Note: the PDK is modified. The flow below ran on ASAP7 with modified .lib files, in which the cells' delays, pin capacitances and power were randomly rescaled. The results are therefore not those of the original ASAP7. The other PDK files (.lef, .gds, wire RC) are unchanged.

File: src/rtl/rv32i_pkg.sv
// Shared RV32I decode definitions: opcodes, one-hot instruction type and field payload.
package rv32i_pkg;

  localparam int unsigned TYPE_W = 9;

  localparam logic [6:0] OP_R     = 7'h33;
  localparam logic [6:0] OP_LW    = 7'h03;
  localparam logic [6:0] OP_ADDI  = 7'h13;
  localparam logic [6:0] OP_JALR  = 7'h67;
  localparam logic [6:0] OP_S     = 7'h23;
  localparam logic [6:0] OP_SB    = 7'h63;
  localparam logic [6:0] OP_AUIPC = 7'h17;
  localparam logic [6:0] OP_LUI   = 7'h37;
  localparam logic [6:0] OP_UJ    = 7'h6F;

  localparam int unsigned T_R     = 0;
  localparam int unsigned T_LW    = 1;
  localparam int unsigned T_ADDI  = 2;
  localparam int unsigned T_JALR  = 3;
  localparam int unsigned T_S     = 4;
  localparam int unsigned T_SB    = 5;
  localparam int unsigned T_AUIPC = 6;
  localparam int unsigned T_LUI   = 7;
  localparam int unsigned T_UJ    = 8;

  typedef logic [TYPE_W-1:0] instr_type_t;

  typedef struct packed {
    instr_type_t itype;
    logic [4:0]  rd;
    logic [4:0]  rs1;
    logic [4:0]  rs2;
    logic [2:0]  funct3;
    logic [6:0]  funct7;
    logic        illegal;
  } dec_fields_t;

  // Opcode to one-hot type; unknown opcodes yield all-zero.
  function automatic instr_type_t decode_type(input logic [6:0] op);
    instr_type_t t;
    t = '0;
    case (op)
      OP_R:     t[T_R]     = 1'b1;
      OP_LW:    t[T_LW]    = 1'b1;
      OP_ADDI:  t[T_ADDI]  = 1'b1;
      OP_JALR:  t[T_JALR]  = 1'b1;
      OP_S:     t[T_S]     = 1'b1;
      OP_SB:    t[T_SB]    = 1'b1;
      OP_AUIPC: t[T_AUIPC] = 1'b1;
      OP_LUI:   t[T_LUI]   = 1'b1;
      OP_UJ:    t[T_UJ]    = 1'b1;
      default:  t          = '0;
    endcase
    return t;
  endfunction

endpackage

File: src/rtl/imm_gen.sv
// Immediate generator: selects the RV32I immediate format from the one-hot type
// and sign-extends it from instr[31] to XLEN.
module imm_gen
  import rv32i_pkg::*;
#(
  parameter int unsigned XLEN = 32
) (
  input  logic [31:0]     instr_i,
  input  instr_type_t     type_i,
  output logic [XLEN-1:0] imm_o
);

  logic        sgn;
  logic signed [31:0] raw;

  assign sgn = instr_i[31];

  always_comb begin
    raw = '0;
    if (type_i[T_LW] || type_i[T_ADDI] || type_i[T_JALR]) begin
      raw = {{20{sgn}}, instr_i[31:20]};
    end else if (type_i[T_S]) begin
      raw = {{20{sgn}}, instr_i[31:25], instr_i[11:7]};
    end else if (type_i[T_SB]) begin
      raw = {{19{sgn}}, instr_i[31], instr_i[7], instr_i[30:25], instr_i[11:8], 1'b0};
    end else if (type_i[T_LUI] || type_i[T_AUIPC]) begin
      raw = {instr_i[31:12], 12'b0};
    end else if (type_i[T_UJ]) begin
      raw = {{11{sgn}}, instr_i[31], instr_i[19:12], instr_i[20], instr_i[30:21], 1'b0};
    end
  end

  // Signed size cast replicates bit 31 when XLEN is 64.
  assign imm_o = XLEN'(raw);

endmodule

File: src/rtl/id_decode_reg.sv
// Instruction decode stage: combinational RV32I decode into a one-entry
// valid/ready output register, plus a saturating illegal-opcode counter.
module id_decode_reg
  import rv32i_pkg::*;
#(
  parameter int unsigned XLEN  = 32,
  parameter int unsigned CNT_W = 16
) (
  input  logic             clk,
  input  logic             rst,
  input  logic             in_valid,
  output logic             in_ready,
  input  logic [31:0]      instr,
  input  logic [XLEN-1:0]  pc_in,
  input  logic             flush,
  output logic             out_valid,
  input  logic             out_ready,
  output logic [8:0]       out_type,
  output logic [XLEN-1:0]  out_imm,
  output logic [4:0]       out_rd,
  output logic [4:0]       out_rs1,
  output logic [4:0]       out_rs2,
  output logic [2:0]       out_funct3,
  output logic [6:0]       out_funct7,
  output logic [XLEN-1:0]  out_pc,
  output logic             out_illegal,
  output logic [CNT_W-1:0] illegal_count
);

  localparam logic [CNT_W-1:0] CNT_MAX = '1;

  instr_type_t      type_c;
  logic [XLEN-1:0]  imm_c;
  dec_fields_t      fields_c;
  logic             accept_c;

  logic             valid_q, valid_d;
  dec_fields_t      fields_q, fields_d;
  logic [XLEN-1:0]  imm_q, imm_d;
  logic [XLEN-1:0]  pc_q, pc_d;
  logic [CNT_W-1:0] cnt_q, cnt_d;

  assign type_c = decode_type(instr[6:0]);

  imm_gen #(.XLEN(XLEN)) u_imm_gen (
    .instr_i (instr),
    .type_i  (type_c),
    .imm_o   (imm_c)
  );

  always_comb begin
    fields_c.itype   = type_c;
    fields_c.rd      = instr[11:7];
    fields_c.rs1     = instr[19:15];
    fields_c.rs2     = instr[24:20];
    fields_c.funct3  = instr[14:12];
    fields_c.funct7  = instr[31:25];
    fields_c.illegal = (type_c == '0);
  end

  assign in_ready = !valid_q || out_ready;
  assign accept_c = in_valid && in_ready && !flush;

  // Flush wins over both a new transfer and a plain drain.
  always_comb begin
    valid_d  = valid_q;
    fields_d = fields_q;
    imm_d    = imm_q;
    pc_d     = pc_q;
    cnt_d    = cnt_q;
    if (flush) begin
      valid_d = 1'b0;
    end else if (accept_c) begin
      valid_d  = 1'b1;
      fields_d = fields_c;
      imm_d    = imm_c;
      pc_d     = pc_in;
      if (fields_c.illegal && (cnt_q != CNT_MAX)) begin
        cnt_d = cnt_q + CNT_W'(1);
      end
    end else if (out_ready) begin
      valid_d = 1'b0;
    end
  end

  always_ff @(posedge clk or posedge rst) begin
    if (rst) begin
      valid_q  <= 1'b0;
      fields_q <= '0;
      imm_q    <= '0;
      pc_q     <= '0;
      cnt_q    <= '0;
    end else begin
      valid_q  <= valid_d;
      fields_q <= fields_d;
      imm_q    <= imm_d;
      pc_q     <= pc_d;
      cnt_q    <= cnt_d;
    end
  end

  assign out_valid     = valid_q;
  assign out_type      = fields_q.itype;
  assign out_imm       = imm_q;
  assign out_rd        = fields_q.rd;
  assign out_rs1       = fields_q.rs1;
  assign out_rs2       = fields_q.rs2;
  assign out_funct3    = fields_q.funct3;
  assign out_funct7    = fields_q.funct7;
  assign out_pc        = pc_q;
  assign out_illegal   = fields_q.illegal;
  assign illegal_count = cnt_q;

endmodule

File: config.mk
export PLATFORM = asap7
export DESIGN_NAME = id_decode_reg
export DESIGN_NICKNAME = d
export VERILOG_FILES = /design/src/rtl/rv32i_pkg.sv /design/src/rtl/imm_gen.sv /design/src/rtl/id_decode_reg.sv
export SDC_FILE = /design/constraint.sdc
export NUM_CORES = 1
export LEC_CHECK = 0
export BUFFER_PORTS_ARGS = -buffer_cell BUFx2_ASAP7_75t_R
export CAP_MARGIN = 20
export CORE_MARGIN = 2
export CORE_UTILIZATION = 35
export CORNER = TC
export DETAILED_ROUTE_END_ITERATION = 12
export PLACE_DENSITY_LB_ADDON = 0.1
export SLEW_MARGIN = 20
export SYNTH_ARGS = -nofsm -noshare
export SYNTH_HDL_FRONTEND = slang
export SYNTH_SLANG_ARGS = --single-unit
export TC_NLDM_LIB_FILES = /design/modified/asap7sc7p5t_AO_RVT_TT_nldm_211120.lib /design/modified/asap7sc7p5t_INVBUF_RVT_TT_nldm_220122.lib /design/modified/asap7sc7p5t_OA_RVT_TT_nldm_211120.lib /design/modified/asap7sc7p5t_SIMPLE_RVT_TT_nldm_211120.lib /design/modified/asap7sc7p5t_SEQ_RVT_TT_nldm_220123.lib
File: constraint.sdc
# times in ps, capacitances in fF
create_clock -name clk -period 1460 [get_ports clk]
set_input_delay 146 -clock clk [delete_from_list [all_inputs] [get_ports clk]]
set_output_delay 146 -clock clk [all_outputs]
set_load 3 [all_outputs]
File: asap7_excerpts/config.mk
# From asap7/config.mk (excerpt)
# A value set with ?= is a default, which the design's own settings replace.
export DONT_USE_CELLS          = *x1p*_ASAP7* *xp*_ASAP7*
export DONT_USE_CELLS          += SDF* ICG*
export IO_PLACER_H             ?= M4
export IO_PLACER_V             ?= M5
export MIN_ROUTING_LAYER       ?= M2
export MIN_CLK_ROUTING_LAYER   ?= M4
export MAX_ROUTING_LAYER       ?= M7
File: asap7_excerpts/tech.lef
# From asap7/lef/asap7_tech_1x_201209.lef (excerpt)
LAYER M1
  TYPE ROUTING ;
  DIRECTION VERTICAL ;
  PITCH 0.036 ;
  WIDTH 0.018 ;
END M1
LAYER M2
  TYPE ROUTING ;
  DIRECTION HORIZONTAL ;
  WIDTH 0.018 ;
  PITCH 0.045 0.036 ;
END M2
LAYER M3
  TYPE ROUTING ;
  DIRECTION VERTICAL ;
  PITCH 0.036 ;
  WIDTH 0.018 ;
END M3
LAYER M4
  TYPE ROUTING ;
  DIRECTION HORIZONTAL ;
  PITCH 0.048 ;
  WIDTH 0.024 ;
END M4
LAYER M5
  TYPE ROUTING ;
  DIRECTION VERTICAL ;
  PITCH 0.048 ;
  WIDTH 0.024 ;
END M5
LAYER M6
  TYPE ROUTING ;
  DIRECTION HORIZONTAL ;
  PITCH 0.064 ;
  WIDTH 0.032 ;
END M6
LAYER M7
  TYPE ROUTING ;
  DIRECTION VERTICAL ;
  PITCH 0.064 ;
  WIDTH 0.032 ;
  TYPE ROUTING ;
  DIRECTION VERTICAL ;
END M7
# From asap7/lef/asap7sc7p5t_28_R_1x_220121a.lef (excerpt)
SITE asap7sc7p5t
  CLASS CORE ;
  SIZE 0.054 BY 0.270 ;
END asap7sc7p5t
File: asap7_excerpts/setRC.tcl
# From asap7/setRC.tcl (excerpt)
# Resistance in kohm and capacitance in fF, per um of wire. Final timing uses extracted values instead.
set_layer_rc -layer M2 -resistance 4.62311E-02 -capacitance 1.84542E-01
set_layer_rc -layer M3 -resistance 3.63251E-02 -capacitance 1.53955E-01
set_layer_rc -layer M4 -resistance 2.03083E-02 -capacitance 1.89434E-01
set_layer_rc -layer M5 -resistance 1.93005E-02 -capacitance 1.71593E-01
set_layer_rc -layer M6 -resistance 1.18619E-02 -capacitance 1.76146E-01
set_layer_rc -layer M7 -resistance 1.25311E-02 -capacitance 1.47030E-01
set_wire_rc -signal -resistance 3.23151E-02 -capacitance 1.73323E-01
set_wire_rc -clock -resistance 5.13971E-02 -capacitance 1.44549E-01
File: asap7_excerpts/modified/cells.lib
/* modified .lib (not the original values) */
/* An excerpt, not the whole library; the values are the modified ones that the flow read. It holds,
   for a selection of cell families, the type with the most total area after synthesis of run 1. It
   also covers part of the worst setup path after synthesis of run 1. Some of that path's arcs have
   their delay table, with only the index points near the path's slews and loads. Where several
   tables fit an arc's edges, the slowest sets its delay; tables that set no delay on this path are
   left out. The other tables are samples, cut to their first index points. Units and nominal
   conditions, the same in each file, are given once. Other cells, attributes and tables are
   omitted. */
/* /design/modified/asap7sc7p5t_AO_RVT_TT_nldm_211120.lib (modified) */
library (asap7sc7p5t_AO_RVT_TT_nldm_211120) {
  delay_model : table_lookup;
  capacitive_load_unit (1,ff);
  leakage_power_unit : "1pW";
  time_unit : "1ps";
  voltage_unit : "1V";
  input_threshold_pct_fall : 50;
  input_threshold_pct_rise : 50;
  nom_voltage : 0.7;
  output_threshold_pct_fall : 50;
  output_threshold_pct_rise : 50;
  slew_lower_threshold_pct_fall : 10;
  slew_lower_threshold_pct_rise : 10;
  slew_upper_threshold_pct_fall : 90;
  slew_upper_threshold_pct_rise : 90;
  lu_table_template (delay_template_7x7_x1) {
    variable_1 : input_net_transition;
    variable_2 : total_output_net_capacitance;
  }
  cell (AO221x1_ASAP7_75t_R) {
    area : 0.1458;
    leakage_power () {
      value : 44.1066;
    }
    pin (Y) {
      direction : output;
      function : "(A1 * A2) + (B1 * B2) + (C)";
      timing () {
        related_pin : "A1";
        timing_sense : positive_unate;
        timing_type : combinational;
        cell_rise (delay_template_7x7_x1) {
          index_1 ("5, 10");
          index_2 ("0.72, 1.44");
          values ( \
            "24.0046, 27.5721", \
            "25.3553, 28.9197" \
          );
        }
      }
    }
    pin (A1) {
      direction : input;
      capacitance : 0.424719;
      rise_capacitance : 0.418429;
      fall_capacitance : 0.424719;
    }
    pin (A2) {
      direction : input;
      capacitance : 0.393845;
      rise_capacitance : 0.391853;
      fall_capacitance : 0.393845;
    }
    pin (B1) {
      direction : input;
      capacitance : 0.466052;
      rise_capacitance : 0.465881;
      fall_capacitance : 0.466052;
    }
    pin (B2) {
      direction : input;
      capacitance : 0.436459;
      rise_capacitance : 0.436459;
      fall_capacitance : 0.431465;
    }
    pin (C) {
      direction : input;
      capacitance : 0.433492;
      rise_capacitance : 0.427727;
      fall_capacitance : 0.433492;
    }
  }
}
/* /design/modified/asap7sc7p5t_INVBUF_RVT_TT_nldm_220122.lib (modified) */
library (asap7sc7p5t_INVBUF_RVT_TT_nldm_211120) {
  lu_table_template (delay_template_7x7_x1) {
    variable_1 : input_net_transition;
    variable_2 : total_output_net_capacitance;
  }
  cell (BUFx2_ASAP7_75t_R) {
    area : 0.0729;
    leakage_power () {
      value : 81.8556;
    }
    pin (Y) {
      direction : output;
      function : "A";
    }
    pin (A) {
      direction : input;
      capacitance : 0.432766;
      rise_capacitance : 0.432766;
      fall_capacitance : 0.432726;
    }
  }
  cell (BUFx6f_ASAP7_75t_R) {
    area : 0.1458;
    pin (Y) {
      direction : output;
      function : "A";
      timing () {
        related_pin : "A";
        timing_sense : positive_unate;
        timing_type : combinational;
        cell_fall (delay_template_7x7_x1) {
          index_1 ("20, 40");
          index_2 ("5.76, 11.52");
          values ( \
            "26.2964, 30.5163", \
            "33.1546, 37.5211" \
          );
        }
      }
    }
    pin (A) {
      direction : input;
      capacitance : 0.974325;
      rise_capacitance : 0.973369;
      fall_capacitance : 0.974325;
    }
  }
  cell (INVx1_ASAP7_75t_R) {
    area : 0.04374;
    leakage_power () {
      value : 26.091;
    }
    pin (Y) {
      direction : output;
      function : "!A";
      timing () {
        related_pin : "A";
        timing_sense : negative_unate;
        timing_type : combinational;
        cell_rise (delay_template_7x7_x1) {
          index_1 ("5, 10, 20");
          index_2 ("0.72, 1.44");
          values ( \
            "10.0844, 14.3682", \
            "12.7011, 16.9592", \
            "16.9261, 22.2922" \
          );
        }
      }
    }
    pin (A) {
      direction : input;
      capacitance : 0.588932;
      rise_capacitance : 0.588932;
      fall_capacitance : 0.588665;
    }
  }
}
/* /design/modified/asap7sc7p5t_OA_RVT_TT_nldm_211120.lib (modified) */
library (asap7sc7p5t_OA_RVT_TT_nldm_211120) {
  lu_table_template (delay_template_7x7_x1) {
    variable_1 : input_net_transition;
    variable_2 : total_output_net_capacitance;
  }
  power_lut_template (power_template_7x7_x1) {
    variable_1 : input_transition_time;
    variable_2 : total_output_net_capacitance;
  }
  cell (OA21x2_ASAP7_75t_R) {
    area : 0.10206;
    leakage_power () {
      value : 90.6892;
    }
    pin (Y) {
      direction : output;
      function : "(A1 * B) + (A2 * B)";
      timing () {
        related_pin : "A1";
        timing_sense : positive_unate;
        timing_type : combinational;
        cell_rise (delay_template_7x7_x1) {
          index_1 ("5, 10");
          index_2 ("1.44, 2.88");
          values ( \
            "19.1418, 22.4886", \
            "20.522, 23.8665" \
          );
        }
      }
      internal_power () {
        related_pin : "B";
        when : "(!A1 * A2)";
        rise_power (power_template_7x7_x1) {
          index_1 ("5, 10");
          index_2 ("1.44, 2.88, 5.76");
          values ( \
            "0.154469, 0.161933, 0.169507", \
            "0.151176, 0.158415, 0.166182" \
          );
        }
      }
    }
    pin (A1) {
      direction : input;
      capacitance : 0.654527;
      rise_capacitance : 0.645631;
      fall_capacitance : 0.654527;
    }
    pin (A2) {
      direction : input;
      capacitance : 0.690171;
      rise_capacitance : 0.68903;
      fall_capacitance : 0.690171;
    }
    pin (B) {
      direction : input;
      capacitance : 0.675732;
      rise_capacitance : 0.675732;
      fall_capacitance : 0.666831;
    }
  }
}
/* /design/modified/asap7sc7p5t_SIMPLE_RVT_TT_nldm_211120.lib (modified) */
library (asap7sc7p5t_SIMPLE_RVT_TT_nldm_211120) {
  lu_table_template (delay_template_7x7_x1) {
    variable_1 : input_net_transition;
    variable_2 : total_output_net_capacitance;
  }
  power_lut_template (power_template_7x7_x1) {
    variable_1 : input_transition_time;
    variable_2 : total_output_net_capacitance;
  }
  cell (AND2x2_ASAP7_75t_R) {
    area : 0.08748;
    leakage_power () {
      value : 112.34;
    }
    pin (Y) {
      direction : output;
      function : "(A * B)";
    }
    pin (A) {
      direction : input;
      capacitance : 0.43016;
      rise_capacitance : 0.43016;
      fall_capacitance : 0.418392;
    }
    pin (B) {
      direction : input;
      capacitance : 0.468427;
      rise_capacitance : 0.468162;
      fall_capacitance : 0.468427;
    }
  }
  cell (AND2x4_ASAP7_75t_R) {
    area : 0.1458;
    pin (Y) {
      direction : output;
      function : "(A * B)";
      timing () {
        related_pin : "A";
        timing_sense : positive_unate;
        timing_type : combinational;
        cell_fall (delay_template_7x7_x1) {
          index_1 ("5, 10");
          index_2 ("2.88, 5.76");
          values ( \
            "29.9024, 34.6791", \
            "32.6097, 37.3962" \
          );
        }
      }
    }
    pin (A) {
      direction : input;
      capacitance : 0.91031;
      rise_capacitance : 0.91031;
      fall_capacitance : 0.890125;
    }
    pin (B) {
      direction : input;
      capacitance : 0.877911;
      rise_capacitance : 0.877051;
      fall_capacitance : 0.877911;
    }
  }
  cell (AND5x1_ASAP7_75t_R) {
    area : 0.11664;
    pin (Y) {
      direction : output;
      function : "(A * B * C * D * E)";
      timing () {
        related_pin : "E";
        timing_sense : positive_unate;
        timing_type : combinational;
        cell_fall (delay_template_7x7_x1) {
          index_1 ("5, 10, 20");
          index_2 ("5.76, 11.52");
          values ( \
            "61.437, 90.7387", \
            "64.1261, 93.4545", \
            "69.9417, 99.2721" \
          );
        }
      }
    }
    pin (A) {
      direction : input;
      capacitance : 0.458754;
      rise_capacitance : 0.457053;
      fall_capacitance : 0.458754;
    }
    pin (B) {
      direction : input;
      capacitance : 0.416219;
      rise_capacitance : 0.416219;
      fall_capacitance : 0.406712;
    }
    pin (C) {
      direction : input;
      capacitance : 0.415393;
      rise_capacitance : 0.415393;
      fall_capacitance : 0.404849;
    }
    pin (D) {
      direction : input;
      capacitance : 0.416674;
      rise_capacitance : 0.416674;
      fall_capacitance : 0.405188;
    }
    pin (E) {
      direction : input;
      capacitance : 0.449471;
      rise_capacitance : 0.449471;
      fall_capacitance : 0.437092;
    }
  }
  cell (NAND2x1_ASAP7_75t_R) {
    area : 0.08748;
    leakage_power () {
      value : 43.793;
    }
    pin (Y) {
      direction : output;
      function : "(!A) + (!B)";
      timing () {
        related_pin : "A";
        timing_sense : negative_unate;
        timing_type : combinational;
        cell_rise (delay_template_7x7_x1) {
          index_1 ("5, 10, 20");
          index_2 ("0.72, 1.44, 2.88");
          values ( \
            "15.877, 20.4122, 29.2579", \
            "18.5015, 23.1856, 32.0018", \
            "24.0986, 28.6944, 37.6198" \
          );
        }
      }
    }
    pin (A) {
      direction : input;
      capacitance : 0.792146;
      rise_capacitance : 0.792146;
      fall_capacitance : 0.763177;
    }
    pin (B) {
      direction : input;
      capacitance : 0.792265;
      rise_capacitance : 0.791074;
      fall_capacitance : 0.792265;
    }
  }
  cell (NOR3x1_ASAP7_75t_R) {
    area : 0.16038;
    leakage_power () {
      value : 38.4113;
    }
    pin (Y) {
      direction : output;
      function : "(!A * !B * !C)";
      timing () {
        related_pin : "A";
        timing_sense : negative_unate;
        timing_type : combinational;
        cell_rise (delay_template_7x7_x1) {
          index_1 ("5, 10, 20");
          index_2 ("0.72, 1.44, 2.88");
          values ( \
            "13.2869, 17.6191, 26.0343", \
            "15.2396, 19.692, 28.0447", \
            "18.715, 23.8352, 32.2236" \
          );
        }
      }
    }
    pin (A) {
      direction : input;
      capacitance : 1.30268;
      rise_capacitance : 1.30268;
      fall_capacitance : 1.29963;
    }
    pin (B) {
      direction : input;
      capacitance : 1.26543;
      rise_capacitance : 1.2147;
      fall_capacitance : 1.26543;
    }
    pin (C) {
      direction : input;
      capacitance : 1.22285;
      rise_capacitance : 1.16676;
      fall_capacitance : 1.22285;
    }
  }
  cell (OR2x2_ASAP7_75t_R) {
    area : 0.08748;
    leakage_power () {
      value : 52.5651;
    }
    pin (Y) {
      direction : output;
      function : "(A) + (B)";
      internal_power () {
        related_pin : "B";
        rise_power (power_template_7x7_x1) {
          index_1 ("5, 10, 20");
          index_2 ("1.44, 2.88, 5.76");
          values ( \
            "0.11814, 0.124164, 0.129784", \
            "0.115455, 0.121434, 0.127279", \
            "0.109684, 0.113956, 0.118336" \
          );
        }
      }
    }
    pin (A) {
      direction : input;
      capacitance : 0.592859;
      rise_capacitance : 0.579686;
      fall_capacitance : 0.592859;
    }
    pin (B) {
      direction : input;
      capacitance : 0.609294;
      rise_capacitance : 0.609294;
      fall_capacitance : 0.607884;
    }
  }
  cell (OR4x2_ASAP7_75t_R) {
    area : 0.11664;
    pin (Y) {
      direction : output;
      function : "(A) + (B) + (C) + (D)";
      timing () {
        related_pin : "C";
        timing_sense : positive_unate;
        timing_type : combinational;
        cell_fall (delay_template_7x7_x1) {
          index_1 ("10, 20");
          index_2 ("2.88, 5.76, 11.52");
          values ( \
            "53.0885, 60.8541, 73.4467", \
            "55.1751, 62.9673, 75.5634" \
          );
        }
      }
    }
    pin (A) {
      direction : input;
      capacitance : 0.695275;
      rise_capacitance : 0.695275;
      fall_capacitance : 0.694087;
    }
    pin (B) {
      direction : input;
      capacitance : 0.645345;
      rise_capacitance : 0.631634;
      fall_capacitance : 0.645345;
    }
    pin (C) {
      direction : input;
      capacitance : 0.641539;
      rise_capacitance : 0.628226;
      fall_capacitance : 0.641539;
    }
    pin (D) {
      direction : input;
      capacitance : 0.661913;
      rise_capacitance : 0.647519;
      fall_capacitance : 0.661913;
    }
  }
  cell (TIEHIx1_ASAP7_75t_R) {
    area : 0.04374;
    leakage_power () {
      value : 0.587478;
    }
    pin (H) {
      direction : output;
      function : "1";
    }
  }
  cell (XNOR2x2_ASAP7_75t_R) {
    area : 0.16038;
    leakage_power () {
      value : 139.557;
    }
    pin (Y) {
      direction : output;
      function : "(A * B) + (!A * !B)";
      timing () {
        related_pin : "B";
        timing_sense : negative_unate;
        timing_type : combinational;
        when : "!A";
        cell_rise (delay_template_7x7_x1) {
          index_1 ("10, 20, 40");
          index_2 ("1.44, 2.88");
          values ( \
            "40.1455, 44.574", \
            "44.175, 48.637", \
            "50.8531, 55.3111" \
          );
        }
      }
    }
    pin (A) {
      direction : input;
      capacitance : 1.17691;
      rise_capacitance : 1.17176;
      fall_capacitance : 1.17691;
    }
    pin (B) {
      direction : input;
      capacitance : 1.13782;
      rise_capacitance : 1.13782;
      fall_capacitance : 1.01128;
    }
  }
}
/* /design/modified/asap7sc7p5t_SEQ_RVT_TT_nldm_220123.lib (modified) */
library (asap7sc7p5t_SEQ_RVT_TT_nldm_220123) {
  lu_table_template (delay_template_7x7) {
    variable_1 : input_net_transition;
    variable_2 : total_output_net_capacitance;
  }
  power_lut_template (passive_power_template_7x1) {
    variable_1 : input_transition_time;
  }
  cell (DFFASRHQNx1_ASAP7_75t_R) {
    area : 0.37908;
    leakage_power () {
      value : 158.705;
    }
    pin (QN) {
      direction : output;
      function : "IQN";
      timing () {
        related_pin : "CLK";
        timing_sense : non_unate;
        timing_type : rising_edge;
        cell_rise (delay_template_7x7) {
          index_1 ("5, 10, 20");
          index_2 ("0.72, 1.44");
          values ( \
            "49.2346, 54.2137", \
            "50.8903, 55.8678", \
            "54.1115, 59.1056" \
          );
        }
      }
    }
    pin (CLK) {
      direction : input;
      capacitance : 0.560108;
      rise_capacitance : 0.560108;
      fall_capacitance : 0.557926;
      internal_power () {
        when : "(!D * !RESETN * !SETN * !QN)";
        rise_power (passive_power_template_7x1) {
          index_1 ("5, 10, 20");
          values ( \
            "0.237642, 0.235056, 0.230713" \
          );
        }
      }
    }
    pin (D) {
      direction : input;
      capacitance : 0.679632;
      rise_capacitance : 0.679632;
      fall_capacitance : 0.676094;
    }
    pin (RESETN) {
      direction : input;
      capacitance : 0.895146;
      rise_capacitance : 0.895146;
      fall_capacitance : 0.892162;
    }
    pin (SETN) {
      direction : input;
      capacitance : 1.30613;
      rise_capacitance : 1.30346;
      fall_capacitance : 1.30613;
    }
    ff (IQN,IQNN) {
      clear : "!SETN";
      clocked_on : "CLK";
      next_state : "!D";
      preset : "!RESETN";
    }
  }
}
# results with the modified .lib
# Use of the excerpt's cells after synthesis of run 1

Instances and area:

| cell type                     | count | total area (um2) |
|---|---|---|
| DFFASRHQNx1                   | 116   | 43.973 |
| OA21x2                        | 67    | 6.838 |
| OR2x2                         | 65    | 5.686 |
| INVx1                         | 124   | 5.424 |
| AO221x1                       | 24    | 3.499 |
| BUFx2                         | 45    | 3.280 |
| AND2x2                        | 17    | 1.487 |
| XNOR2x2                       | 8     | 1.283 |
| AND5x1                        | 4     | 0.467 |
| NOR3x1                        | 2     | 0.321 |
| NAND2x1                       | 2     | 0.175 |
| AND2x4                        | 1     | 0.146 |
| BUFx6f                        | 1     | 0.146 |
| OR4x2                         | 1     | 0.117 |
| TIEHIx1                       | 1     | 0.044 |
| types not in the excerpt (12) | 65    | 6.794 |
| all cells                     | 543   | 79.680 |

# Worst setup path after synthesis of run 1, arc by arc

OpenSTA, ideal clock, no wires.

Path kind: in2reg
Input arrival: 146.0 ps

Arc by arc:

| cell type | timing arc | edge in and out | input slew (ps) | load (fF) | cell delay (ps) | output arrival (ps) |
|---|---|---|---|---|---|---|
| AND2x4    | A->Y       | fall->fall      | 0.0             | 3.17      | 27.7            | 173.7 |
| AND5x1    | E->Y       | fall->fall      | 15.9            | 1.75      | 47.1            | 220.8 |
| OR3x1     | A->Y       | fall->fall      | 24.9            | 1.29      | 35.5            | 256.4 |
| OR4x2     | C->Y       | fall->fall      | 17.0            | 3.56      | 56.4            | 312.7 |
| BUFx6f    | A->Y       | fall->fall      | 26.2            | 7.62      | 29.8            | 342.6 |
| OR3x1     | C->Y       | fall->fall      | 15.4            | 1.01      | 33.2            | 375.8 |
| XNOR2x2   | B->Y       | fall->rise      | 14.9            | 0.68      | 39.8            | 415.6 |

Arrival: 415.6 ps
Required time: 1438.1 ps
Setup slack: 1022.5 ps

# results with the modified .lib
==> results.txt, run 1 <==
status = completed
CP Max Fanout = 14
first-pass GRT wire length = 3.09 mm
root buf cell = BUFx4
RSZ-0062 raised after global routing = no
Initial Util = 35.7%
Peak supply drop = 0.768 mV
Yosys top cell area share = 55.2%
post-CTS setup buffer count = 0
Cell Area, Synth = 79.7 um^2
Num CTS Buffers = 17
Worst setup EP type = register
largest net degree at the start of global routing = 113
IO buf count = 185
Vias = 5806
die width = 19.1 um
Main synth FF type = DFFASRHQNx1
die area = 364 um^2
fillers = 1238
max-cap viol count = 0
P&R area growth vs syn = 31.0%
DR DRC count = 0
synthesized flop and latch total = 116
WL M3 = 905 um
CTS H-tree depth = 4
Final GP Congestion = 0.546
DIE HEIGHT = 19.1 um
Routed Antenna Nets = 0
worst skew pair latency = 88 ps
total clock sinks = 116
fraction of layout cells with a size suffix above 1 = 46.0%
reg2reg setup slack = 1066 ps
asr flop ratio synth = 100%
HP Class = register to register
Synth top cells by count = INVx1 (124), DFFASRHQNx1 (116), OA21x2 (67)
CTS tree = done
critical path class = primary input to register
IO Pins = 186
WL M2 = 771 um
DRT Wirelength = 2.06 mm
ranking of synthesized cells by area = DFFASRHQNx1 (55%), OA21x2 (8.6%), OR2x2 (7.1%)
setup_tns = 0 ps
critical path required time = 1525 ps
Nets = 890
Vias/cell = 6.15
R2R depth = 6
core area = 223 um^2
fmax = 2.47 GHz
r2r startpoint = out_valid
Util after Layout = 46.8%
Yosys top cell by area = DFFASRHQNx1
arrival time at the worst endpoint = 470 ps
synth unique cells = 27
routed length on M4 = 242 um
Hold WS = 63.4 ps
Pwr Total = 239 uW
# setup viols final = 0
Hold Vio Cnt, Final = 0
final setup margin = 1055 ps
Worst Setup SP = instr[1]
Final min period = 405 ps
final slew viol count = 0
Tot GR Track Use = 6.75%
Rel. slew slack = 28.7%
CTS max path bufs = 2
yosys warns = 1
top-count cell post-synth = INVx1
Lkg Pwr = 0.0408 uW
Worst Setup EP = illegal_count[8]
worst-margin pin slew = 228 ps
floorplan row count = 55
grt ovf = 0
DP HPWL = 1.53 mm
post_cts resized = 0
hold_buf cts = 0
Syn Inst Count = 543
DR iter-0 viols = 177
Clock transition at path regs = 17 ps
Antenna diodes = 0
Clock Skew = 5.48 ps
fin crit share = 27.7%
Critical R2R Capture = out_imm[22]
vias in the first global route = 5419
dpl ws = 969 ps
first-pass iteration count of the detailed router = 4
PwrDens = 2290 nW/um^2
Routed wire per std cell = 2.18 um
sequential share of the synthesized area = 55.2%
Syn Area/Cell = 0.147 um^2
CP startpoint kind = primary input
[layer usage]
metal  track usage [%]  vias to the layer above
M1                   -                     2142
M2                14.3                     3174
M3                12.2                      363
M4                3.95                      125
M5                2.99                        2
M6                   0                        0
M7                   0                        -
[sequential cells by signal, summed over array words and instances (netlist names)]
| signal | count |
|---|---|
| out_funct7 | 7 |
| out_rs1 | 5 |
| out_type | 9 |
| illegal_count | 16 |
| out_rd | 5 |
| out_valid | 1 |
| out_illegal | 1 |
| out_rs2 | 5 |
| out_pc | 32 |
| out_imm | 32 |
| out_funct3 | 3 |
[where the power goes]
| group | switching (uW) | total (uW) | internal (uW) |
|---|---|---|---|
| Sequential | 5.27 | 83.7 | 78.4 |
| Clock | 49.3 | 92.5 | 43.3 |
| Combinational | 38.6 | 62.9 | 24.2 |
[cell families (layout without fill, tap and decap cells)]
group / Yosys count / in the layout / share of synthesized area, %
xor+xnor: 13 / 13 / 2.71
buf+inv: 170 / 346 / 11.1
simple gates: 130 / 130 / 15.0
other cells: 1 / 116 / 0.0549
compound gates: 113 / 113 / 16.0
flops: 116 / 116 / 55.2
[worst min-delay path by stage]
| stage | start | end | slack, ps | cells after the start |
|---|---|---|---|---|
| 2_1_floorplan | illegal_count[15] | illegal_count[15] | 61 | 1 |
| 3_3_place_gp | illegal_count[15] | illegal_count[15] | 63 | 1 |
| 3_5_place_dp | illegal_count[15] | illegal_count[15] | 64 | 1 |
| 4_1_cts | illegal_count[15] | illegal_count[15] | 64 | 1 |
| 5_1_grt | illegal_count[15] | illegal_count[15] | 66 | 1 |
| 6_report | illegal_count[15] | illegal_count[15] | 63 | 1 |
[cell usage in the layout (no fill, tap or decap), types with 2 or more instances in the layout]
cell / count
XNOR2x2: 8
INVx5: 4
OR2x2: 65
NAND2x1: 2
DFFASRHQNx1: 116
AND3x1: 8
OR3x1: 14
BUFx16f: 2
BUFx10: 16
AO22x1: 7
BUFx6f: 2
NOR3x1: 2
OR4x1: 9
TIEHIx1: 116
AO221x1: 24
INVx6: 3
OAI21x1: 2
INVx4: 3
XNOR2x1: 5
CKINVDCx6p67: 2
INVx1: 123
AND4x1: 4
AND2x2: 17
OA21x2: 67
AO21x1: 10
NOR2x1: 2
OA211x2: 2
BUFx2: 185
AND5x1: 4
INVx3: 2
[layout make-up]
cell class	count	area, um^2	share of cell area, %
Sequential cell	116	44.0	42.1
Multi-Input combinational cell	256	26.8	25.7
Timing Repair Buffer	190	14.5	13.9
Inverter	124	5.47	5.24
Tie cell	116	5.07	4.86
Clock buffer	17	3.37	3.23
Tap cell	110	3.21	3.07
Clock inverter	15	1.98	1.90
[critical path, cell delays in order]
cell and delay (ps):
BUFx2 19, AND2x4 35, AND5x1 50, OR3x1 39, OR4x2 76, OR5x1 59
XNOR2x2 42
[per-stage QoR]
stage,instance area (um^2),std cells
floorplan,84.7,658
global placement,98.4,910
detailed placement,98.4,910
CTS,104,942
global route,104,944
finish,104,944
No activity file was read; power rests on OpenSTA's default activity.
==> run 2, diff against run 1 <==
--- a/config.mk
+++ b/config.mk
@@ -5,6 +5,7 @@
 export SDC_FILE = /design/constraint.sdc
 export NUM_CORES = 1
 export LEC_CHECK = 0
+export ABC_AREA = 1
 export BUFFER_PORTS_ARGS = -buffer_cell BUFx2_ASAP7_75t_R
 export CAP_MARGIN = 20
 export CORE_MARGIN = 2
==> constraint.sdc (replaced) <==
# times in ps, capacitances in fF
create_clock -name clk -period 370 [get_ports clk]
set_input_delay 37 -clock clk [delete_from_list [all_inputs] [get_ports clk]]
set_output_delay 37 -clock clk [all_outputs]
set_load 3 [all_outputs]
# results with the modified .lib
==> results.txt, run 2 <==
status = completed
Final Cell Area = 115 um^2
DR DRC count = 0
floorplan row count = 57
post-CTS setup buffer count = 0
Crit path top cell by count = NOR2x1
Vias = 6702
Max stage delay cell, worst path = DFFASRHQNx1
Clock Skew = 6.49 ps
CP Max Fanout = 7
critical path class = register to register
Nets = 1026
Syn Inst Count = 597
final slew viol count = 0
Yosys top cell by area = DFFASRHQNx1
# setup viols final = 0
CTS max path bufs = 2
IO Pins = 186
Cell Area, Placed = 106 um^2
asr flop ratio synth = 100%
Worst Path Buf+Inv = 1
crit-path leading delay family = simple AND/OR/NAND/NOR gates
Final min period = 335 ps
Clock transition at path regs = 17 ps
HP Class = primary input to register
ranking of synthesized cells by area = DFFASRHQNx1 (52%), INVx1 (7.2%), AO21x1 (6.9%)
CTS tree = done
fin crit share = 90.5%
Tot GR Track Use = 7.14%
Vias/cell = 6.19
Util after Layout = 48.2%
Num CTS Buffers = 17
largest net degree at the start of global routing = 59
Initial Util = 35.6%
CP max stage delay = 77 ps
Main synth FF type = DFFASRHQNx1
Yosys top cell area share = 51.8%
die area = 383 um^2
P&R area growth vs syn = 35.2%
Routed wire per std cell = 2.11 um
DR iter-0 viols = 163
root buf cell = BUFx4
IO buf count = 185
Lkg Pwr = 0.0451 uW
Peak supply drop = 2.75 mV
sequential share of the synthesized area = 51.8%
setup_tns = 0 ps
Final GP Congestion = 0.538
Antenna diodes = 0
most common cell after layout, fill and taps aside = BUFx2
PwrDens = 8510 nW/um^2
Pwr Total = 978 uW
arrival time at the worst endpoint = 404 ps
total clock sinks = 116
Routed Antenna Nets = 0
DP HPWL = 1.70 mm
Synth top cells by count = INVx1 (139), DFFASRHQNx1 (116), AO21x1 (67)
fraction of layout cells with a size suffix above 1 = 34.4%
CP startpoint kind = register
yosys warns = 1
CP Cell Sequence = NOR2x1 > NAND3x1 > OR4x1 > NOR2x1 > AO21x1 > BUFx3 > OAI21x1
grt ovf = 0
synthesized flop and latch total = 116
critical path required time = 439 ps
die width = 19.6 um
Hold Vio Cnt, Final = 0
worst-margin pin slew = 150 ps
first-pass iteration count of the detailed router = 4
Rel. slew slack = 53.1%
RSZ-0062 raised after global routing = no
Cell Area, Synth = 85.0 um^2
fmax = 2.99 GHz
worst skew pair latency = 90 ps
vias in the first global route = 6266
most frequent cells in the layout = BUFx2 (247), INVx1 (136), DFFASRHQNx1 (116), TIEHIx1 (116), AO21x1 (67)
post_cts resized = 0
Syn Area/Cell = 0.142 um^2
CTS H-tree depth = 4
Worst setup EP type = register
DIE HEIGHT = 19.6 um
DRT Wirelength = 2.29 mm
core area = 239 um^2
max-cap viol count = 0
Hold WS = 3.35 ps
synth unique cells = 34
top-count cell post-synth = INVx1
first-pass GRT wire length = 3.50 mm
-- run 2: layout make-up --
| type | count | area, um^2 |
|---|---|---|
| clock inverters | 14 | 1.28 |
| repair buffers | 268 | 20.2 |
| tie cells | 116 | 5.07 |
| well taps | 114 | 3.32 |
| inverters | 143 | 6.44 |
| flip-flops and latches | 116 | 44.0 |
| clock buffers | 17 | 3.37 |
| fillers | 1329 | 124 |
| multi-input cells | 295 | 31.2 |
-- run 2: power breakdown --
group	leakage [uW]	internal [uW]	switching, uW
Sequential	0.0102	294	28.3
Clock	0.00380	166	185
Combinational	0.0312	115	189
-- run 2: worst register-to-register path, stage delays in order (launching register included) --
cell and delay (ps):
DFFASRHQNx1 77, NOR2x1 49, NAND3x1 43, OR4x1 30
NOR2x1 32, AO21x1 32, BUFx3 33, OAI21x1 19
-- run 2: cells by family (layout without fill, tap and decap cells) --
logic type | after synthesis | count (layout) | share of synthesized area (%)
other cells | 1 | 116 | 0.0515
compound gates | 154 | 154 | 20.3
xor+xnor | 12 | 12 | 2.26
buf+inv | 185 | 442 | 11.4
flops | 116 | 116 | 51.8
simple gates | 129 | 129 | 14.2
-- run 2: what timing repair did --
item / 4_1_cts / 5_1_grt
endpoints found under the setup margin: 0 / 0
hold buffers: 57 / 5
endpoints found under the hold margin: 101 / 12
-- run 2: final timing paths --
kind / start / depth (start not counted) / endpoint / slack (ps)
hold / removal: instr[24] / 3 / out_rs2[4] / 3
setup reg to reg: illegal_count[0] / 7 / illegal_count[5] / 35
min in group asynchronous: rst / 4 / out_pc[12] / 16
max in group asynchronous: rst / 5 / out_pc[22] / 209
setup / recovery: illegal_count[0] / 7 / illegal_count[5] / 35
hold reg to reg: out_imm[8] / 1 / out_imm[8] / 55
-- run 2: metrics by stage --
step           setup slack [ps]  cells
6_report                   35.1   1083
5_1_grt                    21.0   1083
4_1_cts                    37.1   1078
3_5_place_dp               21.9    990
3_3_place_gp               26.4    990
2_1_floorplan              26.1    712
-- run 2: per-layer routing --
layer / GRT usage, % / wire (um) / up-vias
M3: 13.2 / 1020 / 358
M6: 0 / 0 / 0
M4: 3.62 / 234 / 112
M7: 0 / 0 / -
M2: 15.9 / 912 / 3715
M1: - / - / 2517
M5: 2.56 / 115 / 0
==> run 3, diff against run 2 <==
==> constraint.sdc (replaced) <==
# times in ps, capacitances in fF
create_clock -name clk -period 420 [get_ports clk]
set_input_delay 42 -clock clk [delete_from_list [all_inputs] [get_ports clk]]
set_output_delay 42 -clock clk [all_outputs]
set_load 3 [all_outputs]
# results with the modified .lib
==> results.txt, run 3 (same netlist as run 2, synthesis figures left out) <==
status = completed
DIE HEIGHT = 19.6 um
DR iter-0 viols = 162
worst-margin pin slew = 171 ps
Hold WS = 4.24 ps
critical path required time = 499 ps
Multi-input gate area = 31.2 um^2
Crit path top cell by count = BUFx3
Lkg Pwr = 0.0437 uW
most frequent cells in the layout = BUFx2 (234), INVx1 (137), DFFASRHQNx1 (116), TIEHIx1 (116), AO21x1 (67)
CP Max Fanout = 52
total clock sinks = 116
Storage cell area = 44.0 um^2
Initial Util = 35.6%
# setup viols final = 0
Peak supply drop = 2.67 mV
CP max stage delay = 71 ps
max-cap viol count = 0
Final min period = 356 ps
fillers = 1330
Rel. slew slack = 46.5%
RSZ-0062 raised after global routing = no
Hold Vio Cnt, Final = 0
P&R area growth vs syn = 33.2%
CTS max path bufs = 2
r2r startpoint = out_valid
CTS tree = done
fin crit share = 84.8%
Max stage delay cell, worst path = BUFx3
post_cts resized = 0
Vias = 6588
setup_tns = 0 ps
Clock Skew = 4.68 ps
Vias/cell = 6.19
first-pass iteration count of the detailed router = 3
Nets = 1009
CP Cell Sequence = OA21x2 > AND2x2 > BUFx3 > INVx4 > BUFx3 > NOR2x1 > AO21x1
core area = 239 um^2
PwrDens = 7450 nW/um^2
most common cell after layout, fill and taps aside = BUFx2
Routed wire per std cell = 2.13 um
CP startpoint kind = register
IO buf count = 185
Critical R2R Capture = out_type[4]
Final GP Congestion = 0.541
Worst setup EP type = register
first-pass GRT wire length = 3.51 mm
CTS H-tree depth = 4
Tot GR Track Use = 7.14%
DRT Wirelength = 2.27 mm
Num CTS Buffers = 17
fraction of layout cells with a size suffix above 1 = 33.0%
hold path startpoint = instr[16]
HP Class = primary input to register
Antenna diodes = 0
floorplan row count = 57
Clock transition at path regs = 18 ps
die width = 19.6 um
DP HPWL = 1.70 mm
fmax = 2.81 GHz
DR DRC count = 0
final slew viol count = 0
Routed Antenna Nets = 0
IO Pins = 186
worst skew pair latency = 87 ps
root buf cell = BUFx4
reg2reg setup slack = 64 ps
largest net degree at the start of global routing = 59
hold depth = 3
vias in the first global route = 6162
critical path class = register to register
Util after Layout = 47.4%
die area = 383 um^2
Hold EP = out_rs1[1]
arrival time at the worst endpoint = 436 ps
R2R depth = 7
grt ovf = 0
## run 3: cell count changes in the layout (fill, tap and decap cells not counted), sizes merged
cell  previous run  this run
BUF            285       268
INV            157       156
## run 3: worst max path at each step
stage                            end  cells after the start              from  slack [ps]
floorplan           illegal_count[5]                      8  illegal_count[2]          76
global route             out_type[4]                      7         out_valid          52
global placement          out_imm[7]                      7          instr[4]          57
finish                   out_type[4]                      7         out_valid          64
detailed placement       out_imm[10]                      7          instr[4]          50
CTS                      out_type[4]                      7         out_valid          69
## run 3: power breakdown
part           switching, uW  total [uW]  internal [uW]
combinational            166         266           99.8
sequential              24.7         284            259
clock                    151         292            141
## run 3: final cells by class
cell class / count / share of cell area [%]
Clock inverter: 13 / 0.902
Inverter: 143 / 5.69
Multi-Input combinational cell: 295 / 27.6
Clock buffer: 17 / 2.98
Tie cell: 116 / 4.48
Timing Repair Buffer: 251 / 16.5
Sequential cell: 116 / 38.9
Tap cell: 114 / 2.94
## run 3: repair_timing
action,CTS,global route
endpoints found under the hold margin,75,4
setup buffers,0,0
hold buffers,45,4
## run 3: routing by layer
metal / vias to the layer above / GRT usage [%] / part of all wire [%] / wire length, um
M7: - / 0 / 0 / 0
M6: 0 / 0 / 0 / 0
M5: 0 / 2.67 / 5.2 / 117
M4: 101 / 3.58 / 10 / 237
M3: 361 / 13.0 / 45 / 1020
M2: 3645 / 16.1 / 39 / 895
M1: 2481 / - / - / -
## run 3: metrics by stage
stage	area, um^2	total power, uW	setup slack [ps]	instances
2_1_floorplan	90.0	485	76.1	712
3_3_place_gp	105	550	56.8	986
3_5_place_dp	105	552	49.7	986
4_1_cts	113	852	68.9	1061
5_1_grt	113	878	51.7	1065
6_report	113	843	63.7	1065
## run 3: critical path, delay by kind of cell, from the launching register on
kind	cells	cell delay, ps
AO/OA/AOI/OAI	2	58
buffers and inverters	3	129
flip-flops	1	67
AND/OR/NAND/NOR	2	81
